The PDK used here is IHP SG13G2 with a modified .lib file: the timing, capacitance and power values were changed, while the .lef, .gds and wire RC files are unchanged. All results below are for the modified .lib, and differ from what the original PDK gives.

$ cat config.mk
export PLATFORM = ihp-sg13g2
export DESIGN_NAME = rgb_pwm_sequencer
export DESIGN_NICKNAME = d
export VERILOG_FILES = /design/src/rtl/rgb_pwm_sequencer.sv
export SDC_FILE = /design/constraint.sdc
export NUM_CORES = 1
export LEC_CHECK = 0
export BUFFER_PORTS_ARGS = -buffer_cell sg13g2_buf_4
export CORE_MARGIN = 25
export CORE_UTILIZATION = 29
export CTS_CLUSTER_SIZE = 4
export DETAILED_ROUTE_END_ITERATION = 12
export GPL_TIMING_DRIVEN = 0
export LIB_FILES = /design/modified/sg13g2_stdcell_typ_1p20V_25C.lib
export PLACE_DENSITY = 0.48
export SLEW_MARGIN = 10
export SYNTH_ARGS = -nofsm -noshare
export SYNTH_HDL_FRONTEND = slang
export SYNTH_SLANG_ARGS = --single-unit
$ cat constraint.sdc
create_clock -name clk -period 2.8 [get_ports clk]
set_input_delay 0.14 -clock clk [delete_from_list [all_inputs] [get_ports clk]]
set_output_delay 0.14 -clock clk [all_outputs]
set_load 0.01 [all_outputs]
$ cat src/rtl/rgb_pwm_sequencer.sv
// RGB PWM sequencer: step prescaler, pattern/breathing sequencer and per-channel PWM.
// Modes: binary count, breathing fade, static duty, off. Duty reloads only at frame end.
//
// dir state | meaning
// DIR_UP    | breathing level ramps towards MAX on each step
// DIR_DOWN  | breathing level ramps towards 0; pattern advances on reaching it
module rgb_pwm_sequencer #(
    parameter int unsigned STEP_CYCLES = 48000000,
    parameter int unsigned PWM_BITS    = 8,
    parameter int unsigned CHANNELS    = 3,
    parameter int unsigned ACTIVE_LOW  = 1
) (
    input  logic                         clk,
    input  logic                         reset_n,
    input  logic                         enable,
    input  logic [1:0]                   mode,
    input  logic [CHANNELS*PWM_BITS-1:0] static_duty,
    output logic [CHANNELS-1:0]          led,
    output logic [CHANNELS-1:0]          pattern,
    output logic                         step
);

    typedef enum logic [1:0] {
        MODE_COUNT   = 2'b00,
        MODE_BREATHE = 2'b01,
        MODE_STATIC  = 2'b10,
        MODE_OFF     = 2'b11
    } mode_e;

    typedef enum logic {
        DIR_UP   = 1'b0,
        DIR_DOWN = 1'b1
    } dir_e;

    localparam logic [PWM_BITS-1:0] MAX = '1;
    localparam logic [31:0]         TC  = 32'(STEP_CYCLES - 1);
    localparam logic                POL = (ACTIVE_LOW != 0);

    logic [31:0]                        presc_q, presc_d;
    logic [PWM_BITS-1:0]                pwm_cnt_q;
    logic [PWM_BITS-1:0]                level_q, level_d;
    dir_e                               dir_q, dir_d;
    logic [CHANNELS-1:0]                pattern_q, pattern_d;
    logic [1:0]                         mode_q;
    logic                               mode_chg;
    logic [CHANNELS-1:0][PWM_BITS-1:0]  target;
    logic [CHANNELS-1:0][PWM_BITS-1:0]  duty_q;
    logic [CHANNELS-1:0]                lit;
    logic [CHANNELS-1:0]                led_q;

    assign mode_chg = (mode != mode_q);
    assign step     = enable && (presc_q == TC);
    assign pattern  = pattern_q;
    assign led      = led_q;

    always_ff @(posedge clk or negedge reset_n) begin
        if (!reset_n) begin
            presc_q   <= '0;
            pwm_cnt_q <= '0;
            level_q   <= '0;
            dir_q     <= DIR_UP;
            pattern_q <= '0;
            mode_q    <= MODE_COUNT;
            duty_q    <= '0;
            led_q     <= {CHANNELS{POL}};
        end else begin
            presc_q   <= presc_d;
            pwm_cnt_q <= pwm_cnt_q + PWM_BITS'(1);
            level_q   <= level_d;
            dir_q     <= dir_d;
            pattern_q <= pattern_d;
            mode_q    <= mode;
            if (pwm_cnt_q == MAX) begin
                duty_q <= target;
            end
            led_q     <= lit ^ {CHANNELS{POL}};
        end
    end

    // A mode change outranks a coincident step so every mode starts from a clean slate.
    always_comb begin
        presc_d   = presc_q;
        level_d   = level_q;
        dir_d     = dir_q;
        pattern_d = pattern_q;
        if (mode_chg) begin
            presc_d   = '0;
            level_d   = '0;
            dir_d     = DIR_UP;
            pattern_d = (mode == MODE_BREATHE) ? CHANNELS'(1) : '0;
        end else begin
            if (enable) begin
                presc_d = step ? '0 : presc_q + 32'd1;
            end
            if (step) begin
                case (mode)
                    MODE_COUNT: pattern_d = pattern_q + CHANNELS'(1);
                    MODE_BREATHE: begin
                        if (dir_q == DIR_UP) begin
                            if (level_q == MAX) begin
                                dir_d   = DIR_DOWN;
                                level_d = MAX - PWM_BITS'(1);
                            end else begin
                                level_d = level_q + PWM_BITS'(1);
                            end
                        end else begin
                            if (level_q == '0) begin
                                dir_d     = DIR_UP;
                                level_d   = PWM_BITS'(1);
                                pattern_d = (pattern_q == '1) ? CHANNELS'(1)
                                                              : pattern_q + CHANNELS'(1);
                            end else begin
                                level_d = level_q - PWM_BITS'(1);
                            end
                        end
                    end
                    default: pattern_d = '0;
                endcase
            end
        end
    end

    always_comb begin
        target = '0;
        for (int c = 0; c < CHANNELS; c++) begin
            case (mode)
                MODE_COUNT:   target[c] = pattern_q[c] ? MAX : '0;
                MODE_BREATHE: target[c] = pattern_q[c] ? level_q : '0;
                MODE_STATIC:  target[c] = static_duty[c*PWM_BITS +: PWM_BITS];
                default:      target[c] = '0;
            endcase
        end
    end

    // Full-scale duty is forced lit so MAX means always on rather than 2^N-1 of 2^N.
    always_comb begin
        lit = '0;
        for (int c = 0; c < CHANNELS; c++) begin
            lit[c] = (duty_q[c] == MAX) || (pwm_cnt_q < duty_q[c]);
        end
    end

endmodule

$ cat ihp-sg13g2_excerpts/config.mk
# Some lines of ihp-sg13g2/config.mk
# A value set with ?= is a default, which the design's own settings replace.
export DONT_USE_CELLS += \
sg13g2_lgcp_1 \
sg13g2_sighold \
sg13g2_slgcp_1 \
sg13g2_dfrbp_2
export MIN_ROUTING_LAYER    ?= Metal2
export MAX_ROUTING_LAYER    ?= Metal5
$ cat ihp-sg13g2_excerpts/tech.lef
# Some lines of ihp-sg13g2/lef/sg13g2_tech.lef
LAYER Metal2
  TYPE ROUTING ;
  DIRECTION VERTICAL ;
  PITCH 0.48 ;
  WIDTH 0.20 ;
END Metal2
LAYER Metal3
  TYPE ROUTING ;
  DIRECTION HORIZONTAL ;
  PITCH 0.42 ;
  WIDTH 0.20 ;
END Metal3
LAYER Metal4
  TYPE ROUTING ;
  DIRECTION VERTICAL ;
  PITCH 0.48 ;
  WIDTH 0.20 ;
END Metal4
LAYER Metal5
  TYPE ROUTING ;
  DIRECTION HORIZONTAL ;
  PITCH 0.42 ;
  WIDTH 0.20 ;
END Metal5
# Some lines of ihp-sg13g2/lef/sg13g2_stdcell.lef
SITE CoreSite
  CLASS CORE ;
  SIZE 0.48 BY 3.78 ;
END CoreSite
$ cat ihp-sg13g2_excerpts/setRC.tcl
# Some lines of ihp-sg13g2/setRC.tcl
# Resistance in kohm and capacitance in pF, per um of wire. Final timing uses extracted values instead.
set_layer_rc -layer Metal2 -resistance 2.53519E-03 -capacitance 1.69121E-04
set_layer_rc -layer Metal3 -resistance 1.54329E-03 -capacitance 1.82832E-04
set_layer_rc -layer Metal4 -resistance 6.31424E-04 -capacitance 1.66454E-04
set_layer_rc -layer Metal5 -resistance 6.84051E-04 -capacitance 8.57431E-05
set_wire_rc -signal -resistance 2.07259E-03 -capacitance 1.73072E-04
set_wire_rc -clock -resistance 2.48603E-03 -capacitance 1.44812E-04
$ cat ihp-sg13g2_excerpts/modified/cells.lib
/* Modified .lib (not the original IHP SG13G2 values) */
/* Excerpt of the modified library that the flow read. Cells: for some kinds of gate, the type with
   the most instances after synthesis of run 1. Some cells of the worst setup path after layout of
   run 1 are included. Delay tables are given for some arcs of that path, cut to the rows and
   columns near its slews and loads. Further tables are examples, with their first few index points
   only. Everything else is left out. */
/* /design/modified/sg13g2_stdcell_typ_1p20V_25C.lib (modified) */
library (sg13g2_stdcell_typ_1p20V_25C) {
  delay_model : table_lookup;
  capacitive_load_unit (1,pf);
  leakage_power_unit : "1pW";
  time_unit : "1ns";
  voltage_unit : "1V";
  nom_voltage : 1.2;
  power_lut_template (POWER_7x7ds1) {
    variable_1 : input_transition_time;
    variable_2 : total_output_net_capacitance;
  }
  lu_table_template (TIMING_DELAY_7x7ds1) {
    variable_1 : input_net_transition;
    variable_2 : total_output_net_capacitance;
  }
  power_lut_template (passive_POWER_7x1ds1) {
    variable_1 : input_transition_time;
  }
  cell (sg13g2_a21oi_1) {
    area : 9.072;
    cell_leakage_power : 138.517;
    pin (Y) {
      direction : "output";
      function : "!((A1*A2)+B1)";
      timing () {
        related_pin : "A1";
        timing_sense : negative_unate;
        timing_type : combinational;
        cell_fall (TIMING_DELAY_7x7ds1) {
          index_1 ("0.0966, 0.174");
          index_2 ("0.001, 0.0234");
          values ( \
            "0.0452975, 0.116349", \
            "0.0573318, 0.140736" \
          );
        }
      }
      internal_power () {
        related_pin : "B1";
        rise_power (POWER_7x7ds1) {
          index_1 ("0.0186, 0.0966");
          index_2 ("0.001, 0.0234");
          values ( \
            "0.00246935, 0.00296204", \
            "0.0024039, 0.00268801" \
          );
        }
      }
    }
    pin (A1) {
      direction : "input";
      capacitance : 0.00313448;
    }
    pin (A2) {
      direction : "input";
      capacitance : 0.00317147;
    }
    pin (B1) {
      direction : "input";
      capacitance : 0.00299342;
    }
  }
  cell (sg13g2_and2_1) {
    area : 9.072;
    cell_leakage_power : 174.765;
    pin (X) {
      direction : "output";
      function : "(A*B)";
      timing () {
        related_pin : "A";
        timing_sense : positive_unate;
        timing_type : combinational;
        cell_rise (TIMING_DELAY_7x7ds1) {
          index_1 ("0.0186, 0.0966, 0.174");
          index_2 ("0.001, 0.0234, 0.039");
          values ( \
            "0.0503861, 0.102662, 0.135877", \
            "0.0748503, 0.127866, 0.161023", \
            "0.0909044, 0.144548, 0.177876" \
          );
        }
      }
    }
    pin (A) {
      direction : "input";
      capacitance : 0.00277139;
    }
    pin (B) {
      direction : "input";
      capacitance : 0.00276437;
    }
  }
  cell (sg13g2_buf_1) {
    area : 7.2576;
    cell_leakage_power : 80.5314;
    pin (X) {
      direction : "output";
      function : "A";
      timing () {
        related_pin : "A";
        timing_sense : positive_unate;
        timing_type : combinational;
        cell_rise (TIMING_DELAY_7x7ds1) {
          index_1 ("0.0186, 0.0966, 0.174");
          index_2 ("0.0234, 0.039, 0.0648");
          values ( \
            "0.0910989, 0.125524, 0.182347", \
            "0.11789, 0.152371, 0.209105", \
            "0.134915, 0.169331, 0.22616" \
          );
        }
      }
    }
    pin (A) {
      direction : "input";
      capacitance : 0.00316875;
    }
  }
  cell (sg13g2_dfrbpq_1) {
    area : 48.9888;
    cell_leakage_power : 541.147;
    pin (Q) {
      direction : "output";
      function : "IQ";
      timing () {
        related_pin : "CLK";
        timing_sense : non_unate;
        timing_type : rising_edge;
        cell_rise (TIMING_DELAY_7x7ds1) {
          index_1 ("0.0186, 0.0966, 0.174");
          index_2 ("0.001, 0.0234");
          values ( \
            "0.129739, 0.183891", \
            "0.160923, 0.215553", \
            "0.182228, 0.236757" \
          );
        }
      }
    }
    pin (CLK) {
      direction : "input";
      capacitance : 0.00398834;
      internal_power () {
        rise_power (passive_POWER_7x1ds1) {
          index_1 ("0.0186, 0.0966, 0.174");
          values ( \
            "0.0144713, 0.0139653, 0.0139998" \
          );
        }
      }
    }
    pin (D) {
      direction : "input";
      capacitance : 0.00204425;
    }
    pin (RESET_B) {
      direction : "input";
      capacitance : 0.00732479;
    }
    ff (IQ,IQN) {
      clear : "RESET_B'";
      clocked_on : "CLK";
      next_state : "D";
    }
  }
  cell (sg13g2_inv_1) {
    area : 5.4432;
    cell_leakage_power : 40.322;
    pin (Y) {
      direction : "output";
      function : "!(A)";
      timing () {
        related_pin : "A";
        timing_sense : negative_unate;
        timing_type : combinational;
        cell_rise (TIMING_DELAY_7x7ds1) {
          index_1 ("0.0186, 0.0966, 0.174");
          index_2 ("0.001, 0.0234, 0.039");
          values ( \
            "0.0172743, 0.0713134, 0.107635", \
            "0.0334601, 0.106998, 0.144767", \
            "0.0415458, 0.135265, 0.177439" \
          );
        }
      }
    }
    pin (A) {
      direction : "input";
      capacitance : 0.00301082;
    }
  }
  cell (sg13g2_mux2_1) {
    area : 18.144;
    cell_leakage_power : 300.534;
    pin (X) {
      direction : "output";
      function : "(!S*A0)+(S*A1)";
      timing () {
        related_pin : "A0";
        timing_sense : positive_unate;
        timing_type : combinational;
        cell_rise (TIMING_DELAY_7x7ds1) {
          index_1 ("0.0186, 0.0966");
          index_2 ("0.001, 0.0234");
          values ( \
            "0.0606548, 0.114873", \
            "0.08792, 0.142394" \
          );
        }
      }
    }
    pin (A0) {
      direction : "input";
      capacitance : 0.00378155;
    }
    pin (A1) {
      direction : "input";
      capacitance : 0.00392307;
    }
    pin (S) {
      direction : "input";
      capacitance : 0.00686842;
    }
  }
  cell (sg13g2_nand2_1) {
    area : 7.2576;
    cell_leakage_power : 100.745;
    pin (Y) {
      direction : "output";
      function : "!(A*B)";
    }
    pin (A) {
      direction : "input";
      capacitance : 0.00352083;
    }
    pin (B) {
      direction : "input";
      capacitance : 0.00363331;
    }
  }
  cell (sg13g2_nand4_1) {
    area : 10.8864;
    pin (Y) {
      direction : "output";
      function : "!(A*B*C*D)";
      timing () {
        related_pin : "D";
        timing_sense : negative_unate;
        timing_type : combinational;
        cell_fall (TIMING_DELAY_7x7ds1) {
          index_1 ("0.0186, 0.0966, 0.174, 0.3294");
          index_2 ("0.001, 0.0234, 0.039");
          values ( \
            "0.053092, 0.16697, 0.245401", \
            "0.0696282, 0.18559, 0.264253", \
            "0.08096, 0.200599, 0.279606", \
            "0.0975936, 0.22657, 0.307563" \
          );
        }
      }
    }
    pin (A) {
      direction : "input";
      capacitance : 0.00350266;
    }
    pin (B) {
      direction : "input";
      capacitance : 0.00367261;
    }
    pin (C) {
      direction : "input";
      capacitance : 0.00369547;
    }
    pin (D) {
      direction : "input";
      capacitance : 0.00365919;
    }
  }
  cell (sg13g2_nor2_1) {
    area : 7.2576;
    cell_leakage_power : 61.3634;
    pin (Y) {
      direction : "output";
      function : "!(A+B)";
      internal_power () {
        related_pin : "B";
        rise_power (POWER_7x7ds1) {
          index_1 ("0.0186, 0.0966");
          index_2 ("0.001, 0.0234");
          values ( \
            "0.00184645, 0.0021918", \
            "0.00177749, 0.00198243" \
          );
        }
      }
    }
    pin (A) {
      direction : "input";
      capacitance : 0.00316231;
    }
    pin (B) {
      direction : "input";
      capacitance : 0.00303582;
    }
  }
  cell (sg13g2_nor2_2) {
    area : 10.8864;
    pin (Y) {
      direction : "output";
      function : "!(A+B)";
      timing () {
        related_pin : "B";
        timing_sense : negative_unate;
        timing_type : combinational;
        cell_rise (TIMING_DELAY_7x7ds1) {
          index_1 ("0.0186, 0.0966, 0.174, 0.3294");
          index_2 ("0.001, 0.0234, 0.039");
          values ( \
            "0.0201896, 0.0645562, 0.0942338", \
            "0.0335302, 0.0866073, 0.116951", \
            "0.0403949, 0.105048, 0.138076", \
            "0.0499151, 0.133248, 0.173347" \
          );
        }
      }
    }
    pin (A) {
      direction : "input";
      capacitance : 0.00603545;
    }
    pin (B) {
      direction : "input";
      capacitance : 0.00582849;
    }
  }
  cell (sg13g2_o21ai_1) {
    area : 9.072;
    cell_leakage_power : 126.64;
    pin (Y) {
      direction : "output";
      function : "!((A1+A2)*B1)";
      timing () {
        related_pin : "A1";
        timing_sense : negative_unate;
        timing_type : combinational;
        cell_rise (TIMING_DELAY_7x7ds1) {
          index_1 ("0.0186, 0.0966, 0.174");
          index_2 ("0.001, 0.0234");
          values ( \
            "0.0461206, 0.154303", \
            "0.0657903, 0.176662", \
            "0.07858, 0.195798" \
          );
        }
      }
    }
    pin (A1) {
      direction : "input";
      capacitance : 0.00404586;
    }
    pin (A2) {
      direction : "input";
      capacitance : 0.00400872;
    }
    pin (B1) {
      direction : "input";
      capacitance : 0.00385156;
    }
  }
  cell (sg13g2_or3_1) {
    area : 12.7008;
    cell_leakage_power : 76.8115;
    pin (X) {
      direction : "output";
      function : "(A+B+C)";
      timing () {
        related_pin : "A";
        timing_sense : positive_unate;
        timing_type : combinational;
        cell_rise (TIMING_DELAY_7x7ds1) {
          index_1 ("0.0186, 0.0966, 0.174");
          index_2 ("0.001, 0.0234, 0.039");
          values ( \
            "0.0387338, 0.0793182, 0.105544", \
            "0.0632652, 0.104086, 0.130288", \
            "0.0799434, 0.12142, 0.147599" \
          );
        }
      }
    }
    pin (A) {
      direction : "input";
      capacitance : 0.00264611;
    }
    pin (B) {
      direction : "input";
      capacitance : 0.00257818;
    }
    pin (C) {
      direction : "input";
      capacitance : 0.00245114;
    }
  }
  cell (sg13g2_xor2_1) {
    area : 14.5152;
    cell_leakage_power : 203.299;
    pin (X) {
      direction : "output";
      function : "(A^B)";
      timing () {
        related_pin : "A";
        timing_sense : non_unate;
        timing_type : combinational;
        cell_rise (TIMING_DELAY_7x7ds1) {
          index_1 ("0.0186, 0.0966, 0.174");
          index_2 ("0.001, 0.0234, 0.039");
          values ( \
            "0.0428701, 0.139187, 0.205154", \
            "0.0637579, 0.16335, 0.229532", \
            "0.0765405, 0.18369, 0.250426" \
          );
        }
      }
    }
    pin (A) {
      direction : "input";
      capacitance : 0.00890517;
    }
    pin (B) {
      direction : "input";
      capacitance : 0.0079602;
    }
  }
}
(results with the modified .lib)
# Word level (Yosys, flattened, before mapping)
# Cells that the tools add are included.
# word_totals
ff_bits	81
input_bits	29
out_inout_bits	7
# classes
n_addsub	5
n_lt_le_gt_ge	3
eq_ne	12
muxes	31
bitwise_logic	1
n_reduce_logical	11
# ops
op	n
32-bit two-way mux	3
8-bit two-way mux	12
8-bit one-hot mux with 3 select lines	3
8-bit equality test, second input constant	5
32-bit by 1-bit adder with 32-bit output, second input constant	1
32-bit by 26-bit equality test with 1-bit output, second input constant	1
8-bit < comparator	3
8-bit by 1-bit adder with 8-bit output, second input constant	2
3-bit two-way mux	5
8-bit zero test	1
8-bit by 1-bit subtractor with 8-bit output, second input constant	1
1-bit two-way mux	7
3-bit one-hot mux with 2 select lines	1
2-bit nonzero test	3
3-bit by 1-bit adder with 3-bit output, second input constant	1
3-bit equality test, second input constant	1
1-bit logical OR	3
3-bit by 2-bit != test with 1-bit output, second input constant	1
3-bit != test, second input constant	1
3-bit inverter	1
3-bit AND reduction	1
2-bit by 1-bit equality test with 1-bit output, second input constant	1
2-bit equality test, second input constant	1
2-bit zero test	1
other kinds (3)	3

# Logic depth before layout (Yosys ltp)
# Gate-level depths: netlist of run 1.
# depth
word_depth	7
mapped_depth	8
mapped_depth_nobuf	6

# Worst setup path after synthesis of run 1
# No wires, ideal clock.
# synth_path
path_kind	reg2reg
startpoint	register presc_q[6]
endpoint	register presc_q[31]
setup_time_ns	0.097
arrival_ns	0.908
slack_ns	1.796
path_stages_with_launch	8
period_less_slack_ns	1.004
path_cell_list	dfrbpq_1 and4_1 buf_8 nand4_1 nor4_2 nand4_1 xor2_1 nor2_2
# synth_between
elab_chain_cells	5
# synth_lines
element	line_no	source
start: declaration	39	logic [31:0] presc_q, presc_d;
start signal: assignment	67	presc_q <= presc_d;
branches (longest 2 deep; another with 32-bit by 1-bit adder with 32-bit output)	--	
32-bit two-way mux (*)	93	presc_d = step ? '0 : presc_q + 32'd1;
32-bit two-way mux (*)	92	if (enable) begin
32-bit two-way mux (*)	86	if (mode_chg) begin
# Every way passes the cells marked *. The select of a mux whose other input is x is not followed.
# A chain may end at the register's enable or synchronous reset.

# Final worst setup path of run 1
# layout_path
startpoint	register pwm_cnt_q[1]
endpoint	register duty_q[17] (netlist name)
# layout_between
elab_chain_cells	1
# layout_lines
element	line_no	source
start: declaration	40	logic [PWM_BITS-1:0] pwm_cnt_q;
start signal: assignment	68	pwm_cnt_q <= pwm_cnt_q + PWM_BITS'(1);
8-bit equality test	73	if (pwm_cnt_q == MAX) begin
end signal: assignment	74	duty_q <= target;
end: declaration	47	logic [CHANNELS-1:0][PWM_BITS-1:0] duty_q;
# Every way passes these cells.

# Cells and area after synthesis of run 1, for the excerpt's cell types
# synth_cell_usage
cell	n	area_um2
a21oi_1	84	762.0
dfrbpq_1	81	3968.1
nor2_1	68	493.5
nand2_1	56	406.4
o21ai_1	43	390.1
inv_1	26	141.5
buf_1	22	159.7
xor2_1	21	304.8
nand4_1	19	206.8
and2_1	9	81.6
or3_1	6	76.2
mux2_1	2	36.3
nor2_2	2	21.8
other types (21)	145	1629.1
total	584	8678.1

# Cell delays on the worst setup path of the routed design of run 1
# Loads are pin plus wire capacitance. Wire resistance can move a delay away from a plain table lookup.
# layout_launch
path_kind	reg2reg
launch_clk_at_ns	0.2674
# layout_path_arcs
cell	pins	edges	wire_delay_in_ns	input_slew_ns	fanout	load_cap_pF	cell_delay_ns
dfrbpq_1	CLK->Q	rise->rise	0.0000	0.0242	1	0.0071	0.1466
buf_4	A->X	rise->rise	0.0001	0.0324	2	0.0123	0.0690
buf_1	A->X	rise->rise	0.0001	0.0236	8	0.0498	0.1504
nand3_1	B->Y	rise->fall	0.0007	0.1637	2	0.0146	0.1207
nor2_1	B->Y	fall->rise	0.0002	0.1000	4	0.0221	0.1275
nand4_1	D->Y	rise->fall	0.0001	0.1308	2	0.0160	0.1531
nor2_2	B->Y	fall->rise	0.0000	0.1371	3	0.0168	0.0788
buf_4	A->X	rise->rise	0.0003	0.0668	3	0.0144	0.0850
buf_1	A->X	rise->rise	0.0001	0.0261	8	0.0365	0.1223
buf_4	A->X	rise->rise	0.0002	0.1215	3	0.0196	0.1086
buf_1	A->X	rise->rise	0.0002	0.0315	8	0.0476	0.1486
a21oi_1	A1->Y	rise->fall	0.0007	0.1570	1	0.0032	0.0626
# layout_capture
arrival_ns	1.6435
t_required_ns	2.9678
slack_ns	1.3243

(results with the modified .lib)
==> qor.yml, run 1 <==
worstPathRequired_ps: 2970
grt_overflow: 0
htree_levels: 4
wl_metal4_um: 544
ant_nets: 0
drive_gt1_share_pct: 12.4
die_h_um: 223
cts_inserted_buffers: 17
hold_viol: 0
taps: 0
hpwl_mm: 15.4
ys_seq_area_share_pct: 45.7
fin_nets: 712
status: "finished, violations left"
power.leakage_nw: 784
worstSetupEndpointType: "flip-flop"
syn2layout_area_growth_pct: 20.0
skew_ps: 4.89
design.die.area_sq_mm: 0.0497
synth_comb_area_leader: "simple AND/OR/NAND/NOR gates"
min_to: "presc_q[2]"
via_count: 4377
clkLatencyLatePin_ps: 270
ff2ff_path_depth: 11
vias_per_cell: 6.29
first_global_vias: 4494
yosysTopAreaCellShare_pct: 45.7
fin_ws_ps: 1320
fin_crit_ps: 1480
finalMaxSlewViolations: 0
portBuffers: 35
clkSinkCount: 81
violations: "fanout limit"
core_area_sq_mm: 0.0293
cp_max_fo: 8
drt_pre_antenna_iters: 5
gp_congestion: 0.468
fin_setup_tns_ps: 0
finalWirelength_mm: 19.5
dr_wl_metal3_mm: 8.40
pwr_density_cell_mw_per_mm2: 373
core.rowCount: 45
synth_xor_xnor_area_share_pct: 6.19
synth_compound_area_share_pct: 15.6
timing.rr.start: "pwm_cnt_q[1]"
post_cts_resized: 0
post-place-ws_ps: 1330
io_pins: 36
max_freq_ghz: 0.678
drv_fanout: 1
synth_area_per_cell_sq_um: 14.9
critPathKind: "flip-flop to flip-flop"
grt_max_degree: 17
postLayoutCoreUtil_pct: 35.5
ys_top_cells_by_area: "dfrbpq_1 46%, a21oi_1 8.8%, nor2_1 5.7%"
muxShareOfSynthArea_pct: 0.857
yosys_warnings: 1
cts_tree: "built"
hp-start: "enable"
synth_top_area_cell: "dfrbpq_1"
whs_path_depth: 4
setup_viol: 0
route.layer.metal2.wl_mm: 10.5
yosys_register_bits: 81
wire_per_inst_um: 28.0
synth_cells: 584
rsz0062_at_grt: "no"
cap_violations: 0
drc: 0
period_share_pct: 52.7
diodes: 0
slew_headroom_pct: 90.1
worstMarginPinSlew_ps: 249
holdCritPathClass: "input port to flip-flop"
die_x_um: 223
synth.net_count: 613
initialDrtViolationCount: 230
final_common_cell: "a21oi_1"
start_kind: "flip-flop"
r2r_slack_ps: 1320
synth_cell_types: 34
grt_usage_pct: 5.39
initial_core_util_pct: 29.6
netlist_area_sq_mm: 0.00868
arrival_ps: 1640
worst_hold_slack_ps: 70.3
peakVddDrop_mv: 5.72
synth_flop_cell: "dfrbpq_1"
grt_pass1_wl_mm: 30.0
antenna_found_initial: 0
cts-root-buf: "buf_8"
cts.reportedPaths.clkPinSlew_ps: 20
layout_common_cells: "84 x a21oi_1, 81 x dfrbpq_1, 68 x nor2_1"
reg2reg_to: "duty_q[17]"
total_power_mw: 3.89
synth-simple-area-share_pct: 26.5
final.fill_count: 1945
cts_buffer_depth: 2
==> per-layer routing <==
metal	track usage, %	share of wire (%)	up-vias
Metal3	8.51	43	97
Metal2	13.6	54	1992
Metal5	0	0	-
Metal1	-	-	2288
Metal4	0.00895	2.8	0
==> worst max path at each step <==
stage                            start     endpoint  slack (ps)  depth (start not counted)
after global placement     presc_q[10]   level_q[4]        1570                          7
after floorplan             presc_q[6]  presc_q[31]        1800                          7
after CTS                 pwm_cnt_q[1]   duty_q[17]        1330                         11
after global routing      pwm_cnt_q[1]   duty_q[18]        1200                         11
final                     pwm_cnt_q[1]   duty_q[17]        1320                         11
after detailed placement  pwm_cnt_q[1]   duty_q[20]        1330                         11
==> per-stage QoR <==
stage | cells | instance area (sq um)
6_report | 696 | 10400
5_1_grt | 696 | 10400
4_1_cts | 696 | 10400
3_5_place_dp | 662 | 9500
3_3_place_gp | 619 | 9190
2_1_floorplan | 584 | 8680
==> Yosys cell counts, types with 2 or more instances <==
master    count
nand2_1      56
xor2_1       21
a21o_1        6
or2_1         4
inv_1        26
a21oi_1      84
mux2_1        2
nor2_1       68
nor2_2        2
a22oi_1       5
or3_1         6
nor3_1       11
xnor2_1      16
buf_4         3
and3_1        4
and4_1        5
nand3_1      23
buf_2         8
dfrbpq_1     81
nor4_2        3
and2_1        9
nand2b_1     19
a221oi_1      5
buf_1        22
nand4_1      19
nor4_1        6
o21ai_1      43
nor2b_1      21
==> logic make-up (layout without fill, tap and decap cells) <==
family | Yosys count | count (layout)
and+or+nand+nor | 260 | 260
AOI/OAI and AO/OA | 143 | 143
DFF | 81 | 81
buffers and inverters | 60 | 172
xor gates and xnor gates | 37 | 37
muxes | 3 | 3
==> critical path, stage by stage (launching register included) <==
cell and delay, ps:
dfrbpq_1 150, buf_4 70, buf_1 150, nand3_1 120
nor2_1 130, nand4_1 150, nor2_2 80, buf_4 80
buf_1 120, buf_4 110, buf_1 150, a21oi_1 60
==> timing repair <==
action	4_1_cts	5_1_grt
setup buffers	0	0
hold buffers	2	0
hold endpoints to repair	2	0
==> final cells by class <==
| type | count | area [sq um] | share of cell area (%) |
|---|---|---|---|
| multi-input combinational | 443 | 4270 | 41.0 |
| sequential | 81 | 3970 | 38.1 |
| clock buffer | 32 | 885 | 8.50 |
| timing repair buffer | 80 | 853 | 8.19 |
| buffer | 34 | 299 | 2.87 |
| inverter | 26 | 142 | 1.36 |
==> state kept, by name, indices dropped and copies added, names as in the netlist <==
signal     flops
dir_q          1
duty_q        24
led            3
level_q        8
mode_q         2
pattern        3
presc_q       32
pwm_cnt_q      8
==> power by group <==
| group | internal [mW] | switching, mW |
|---|---|---|
| Combinational | 0.0584 | 0.0838 |
| Clock | 1.24 | 0.523 |
| Sequential | 1.98 | 0.00399 |
| Total | 3.27 | 0.611 |
No activity file was read; power rests on OpenSTA's default activity.
==> run 2, diff against run 1 <==
Clock period 2.8 ns to 1.4 ns, I/O delays scaled along.
(results with the modified .lib)
==> run 2 against run 1 <==
The flow still finishes with violations (fanout limit). Sequential share of layout area shrank 0.84 points. Final area grew 2.3%. Combinational power grew 120%. Clock power grew 99%. Register-to-register slack lost 1200 ps. Non-clock buffer count grew 15. Flip-flop and latch count is the same. Core utilization grew 0.80 points. Critical path type unchanged.
==> qor.yml, run 2 (synthesized netlist as in run 1, its figures left out) <==
finalMaxSlewViolations: 0
initial_core_util_pct: 29.6
finalWirelength_mm: 19.7
syn2layout_area_growth_pct: 22.7
io_pins: 36
die_h_um: 223
fin_setup_tns_ps: 0
die_x_um: 223
drc: 0
worst_hold_slack_ps: 18.2
cp_max_fo: 8
design.die.area_sq_mm: 0.0497
initialDrtViolationCount: 214
final_common_cell: "a21oi_1"
clkLatencyLatePin_ps: 270
largest-register: "presc_q"
multiInputGateArea_sq_mm: 0.00427
cap_violations: 0
wire_per_inst_um: 27.7
top_regs: "presc_q (32), duty_q (24)"
grt_max_degree: 17
post-place-ws_ps: -74.9
cts.reportedPaths.clkPinSlew_ps: 20
core_area_sq_mm: 0.0293
timing.rr.start: "pwm_cnt_q[1]"
crit_start: "pwm_cnt_q[1]"
placedInstanceArea_sq_mm: 0.00950
cts_inserted_buffers: 17
taps: 0
crit_end: "duty_q[6]"
peakVddDrop_mv: 11.4
hold_viol: 0
holdCritPathClass: "input port to flip-flop"
arrival_ps: 1450
cts_tree: "built"
fin_ws_ps: 128
period_share_pct: 90.9
fin_nets: 727
ant_nets: 0
postLayoutCoreUtil_pct: 36.3
fin_cells: 711
layout_common_cells: "84 x a21oi_1, 81 x dfrbpq_1, 67 x nor2_1"
slew_headroom_pct: 90.1
violations: "fanout limit"
worstMarginPinSlew_ps: 249
grt_usage_pct: 5.47
max_freq_ghz: 0.786
reg2reg_to: "duty_q[6]"
largest_reg_flops: 32
fin_crit_ps: 1270
worstSetupEndpointType: "flip-flop"
total_power_mw: 7.79
dp.cells: 662
skew_ps: 7.85
pwr_density_cell_mw_per_mm2: 731
drive_gt1_share_pct: 12.7
start_kind: "flip-flop"
setup_viol: 0
drv_fanout: 1
cts-root-buf: "buf_8"
core.rowCount: 45
grt_pass1_wl_mm: 30.5
critPathKind: "flip-flop to flip-flop"
antenna_found_initial: 0
power.leakage_nw: 779
clkSinkCount: 81
final_cell_area_sq_mm: 0.0107
r2r_slack_ps: 130
worstPathRequired_ps: 1570
ff2ff_path_depth: 11
vias_per_cell: 6.24
first_global_vias: 4556
status: "finished, violations left"
via_count: 4437
htree_levels: 4
diodes: 0
final.fill_count: 1929
drt_pre_antenna_iters: 4
cts_buffer_depth: 2
rsz0062_at_grt: "no"
gp_congestion: 0.468
portBuffers: 35
hpwl_mm: 15.4
ff_latch_area_sq_mm: 0.00397
grt_overflow: 0
[run 2: cell types whose count changed in the layout (fill, tap and decap cells not counted)]
cell | before | now
buf_1 | 65 | 64
buf_2 | 23 | 26
dlygate4sd3_1 | 2 | 15
nor2_1 | 68 | 67
nor2_2 | 2 | 3
[run 2: report_power, final]
part	switching, mW	internal [mW]
Sequential	0.00778	3.96
Combinational	0.173	0.142
Clock	1.04	2.47
[run 2: layout make-up]
class / count / area share [%]
multi-input cells: 443 / 40.1
flip-flops and latches: 81 / 37.3
plain buffers: 34 / 2.81
clock buffers: 32 / 8.31
inverters: 26 / 1.33
repair buffers: 95 / 10.2
[run 2: repair_timing]
action / CTS / global route
hold buffers: 15 / 0
pin swaps: 0 / 1
gates resized for setup: 2 / 2
setup buffers: 0 / 2
endpoints found under the setup margin: 16 / 23
endpoints found under the hold margin: 15 / 0
[run 2: how the worst min path moves through the flow]
stage	startpoint	end	cells past startpoint
after global routing	static_duty[12]	duty_q[12]	5
after CTS	static_duty[17]	duty_q[17]	5
final	static_duty[17]	duty_q[17]	5
after detailed placement	mode[1]	mode_q[1]	1
after global placement	mode[1]	mode_q[1]	1
after floorplan	mode[0]	mode_q[0]	0
[run 2: worst max-delay path, stage by stage, from the launching register on]
cell      delay (ps)
dfrbpq_1         150
buf_4             70
buf_2            100
nand3_1          110
nor2_2            90
nand4_1          110
nor2_2            70
buf_4             80
buf_1            120
buf_4            110
buf_2            110
o21ai_1           50
[run 2: per-layer routing]
layer / vias up / GRT usage, % / wire length (um)
Metal5: - / 0 / 0
Metal4: 0 / 0.00895 / 772
Metal2: 2021 / 13.8 / 10500
Metal3: 97 / 8.59 / 8420
Metal1: 2319 / - / -
==> run 3, diff against run 2 <==
Settings changed: ABC_AREA from default to 1, SLEW_MARGIN 10 to 20.
(results with the modified .lib)
==> run 3 against run 2 <==
The run still ends with fanout limit unresolved. Clock skew decreased by 0.61 ps. Sequential share of layout area increased by 3.1 points. Final area decreased by 7.6%. Maximum frequency decreased by 0.45%. First-iteration DRC count increased by 52%. Cell count decreased by 8.9%. Via count decreased by 7.3%. Core utilization increased by 0.45 points. Combinational power increased by 8.0%. Synthesized cell count decreased by 8.6%. Largest cell class is now registers. Largest power group unchanged.
==> qor.yml, run 3 <==
io_pins: 36
use_metal4_pct: 0.487
timing.rr.start: "mode_q[0]"
crit_start: "enable"
final_common_cell: "dfrbpq_1"
ys_seq_area_share_pct: 50.1
largest_reg_flops: 32
holdCritPathClass: "input port to flip-flop"
ff2ff_path_depth: 13
cts.reportedPaths.clkPinSlew_ps: 20
violations: "fanout limit"
dp.cells: 597
dr_wl_metal3_mm: 7.48
skew_ps: 7.25
power.leakage_nw: 713
portBuffers: 34
fin_ws_ps: 122
worstSetupEndpointType: "output pin"
cap_violations: 0
core_area_sq_mm: 0.0268
first_global_vias: 4139
status: "finished, violations left"
min_to: "duty_q[23]"
post-place-ws_ps: -160
start_kind: "input port"
peakVddDrop_mv: 7.08
grt_max_degree: 17
taps: 0
hold_viol: 0
yosysMostFrequentCell: "dfrbpq_1"
synth_cells: 534
yosysTopAreaCellShare_pct: 50.1
wire_per_inst_um: 27.2
finalMaxSlewViolations: 0
synth_flop_cell: "dfrbpq_1"
ys_top_cells_by_area: "dfrbpq_1 50%, nand2_1 7.3%, o21ai_1 6.5%"
htree_levels: 4
drc: 0
final.fill_count: 1719
grt_overflow: 0
antenna_found_initial: 0
fin_nets: 664
gp_congestion: 0.470
drive_gt1_share_pct: 15.1
wl_metal4_um: 884
layout_common_cells: "81 x dfrbpq_1, 80 x nand2_1, 79 x inv_1"
synth_area_per_cell_sq_um: 14.8
worstMarginPinSlew_ps: 370
pwr_density_cell_mw_per_mm2: 798
fin_crit_ps: 1280
ant_nets: 0
vias_per_cell: 6.35
synth_cell_types: 28
arrival_ps: 1210
cp_max_fo: 8
largest-register: "presc_q"
setup_viol: 0
r2r_slack_ps: 130
die_h_um: 215
initialDrtViolationCount: 325
die_x_um: 215
critPathKind: "input port to output pin"
route.layer.metal2.wl_mm: 9.23
cts-root-buf: "buf_8"
slew_headroom_pct: 85.3
yosys_warnings: 1
finalWirelength_mm: 17.6
fin_cells: 648
design.die.area_sq_mm: 0.0464
grt_util_metal2_pct: 13.1
netlist_area_sq_mm: 0.00793
grtUsagemetal3_pct: 8.19
grt_usage_pct: 5.31
top_regs: "presc_q (32), duty_q (24)"
drv_fanout: 1
syn2layout_area_growth_pct: 24.2
grt_pass1_wl_mm: 27.4
worstPathRequired_ps: 1330
via_count: 4112
clkLatencyLatePin_ps: 270
postLayoutCoreUtil_pct: 36.8
fin_setup_tns_ps: 0
busiest_layer: "Metal2"
reg2reg_to: "presc_q[20]"
hp-start: "static_duty[23]"
whs_path_depth: 3
cts_buffer_depth: 2
cts_tree: "built"
netlist_top_cells_count: "81 x dfrbpq_1, 80 x inv_1, 80 x nand2_1, 57 x o21ai_1, 48 x nor2_1"
hpwl_mm: 13.8
diodes: 0
max_freq_ghz: 0.783
core.rowCount: 43
synth.net_count: 563
cts_inserted_buffers: 17
synth_top_area_cell: "dfrbpq_1"
yosys_register_bits: 81
period_share_pct: 91.3
initial_core_util_pct: 29.6
drt_pre_antenna_iters: 4
clkSinkCount: 81
==> run 3: cell count changes after synthesis, sizes merged, moves of 20 or more <==
cell	previous run	this run
nor3	12	32
a221oi	5	30
nand2	57	84
inv	26	82
buf	34	14
a21oi	84	16
==> run 3: cell type report <==
cell class	instances	area, sq um	share of cell area (%)
Timing Repair Buffer	82	1010	10.3
Clock buffer	32	885	8.99
Multi-Input combinational cell	357	3390	34.4
Buffer	14	136	1.38
Inverter	82	452	4.59
Sequential cell	81	3970	40.3
==> run 3: metrics by stage <==
stage	instance area, sq um	power (mW)	hold WS, ps
5_1_grt	9840	8.03	0.510
3_3_place_gp	8420	4.31	162
4_1_cts	9830	7.90	0.478
6_report	9840	7.86	11.9
2_1_floorplan	7930	4.16	96.8
3_5_place_dp	8630	4.34	161
==> run 3: worst max-delay path by stage <==
stage | endpoint | slack [ps]
finish | step | 120
global route | duty_q[11] | -2
CTS | duty_q[14] | 30
detailed placement | presc_q[1] | -160
global placement | presc_q[10] | 160
floorplan | presc_q[28] | 390
==> run 3: repair_timing <==
item	CTS	global route
pin swaps	0	1
resized for setup	3	6
setup endpoints to repair	33	26
hold buffers	18	0
endpoints found under the hold margin	19	0
setup buffers	0	1
==> run 3: per-layer routing <==
metal	vias to the layer above	share of wire, %
Metal2	1866	52
Metal5	-	0.22
Metal4	4	5.0
Metal3	117	42
Metal1	2125	-
==> run 3: report_power, final <==
| part | internal [mW] | switching [mW] |
|---|---|---|
| Sequential | 3.99 | 0.0172 |
| Clock | 2.47 | 1.03 |
| Combinational | 0.160 | 0.179 |
| Total | 6.63 | 1.23 |
==> run 3: logic make-up after synthesis <==
group / share of synthesized area, %
XOR/XNOR: 1.83
AO/OA/AOI/OAI: 17.6
flip-flops: 50.1
AND/OR/NAND/NOR: 23.1
buffers and inverters: 7.37
==> run 3: critical path, stage by stage <==
cell and delay (ps):
dlygate4sd3_1 280, buf_2 70, buf_1 140, inv_1 60, buf_1 140, nor3_1 80, and4_1 110, nand2_1 60
inv_1 100, buf_4 100
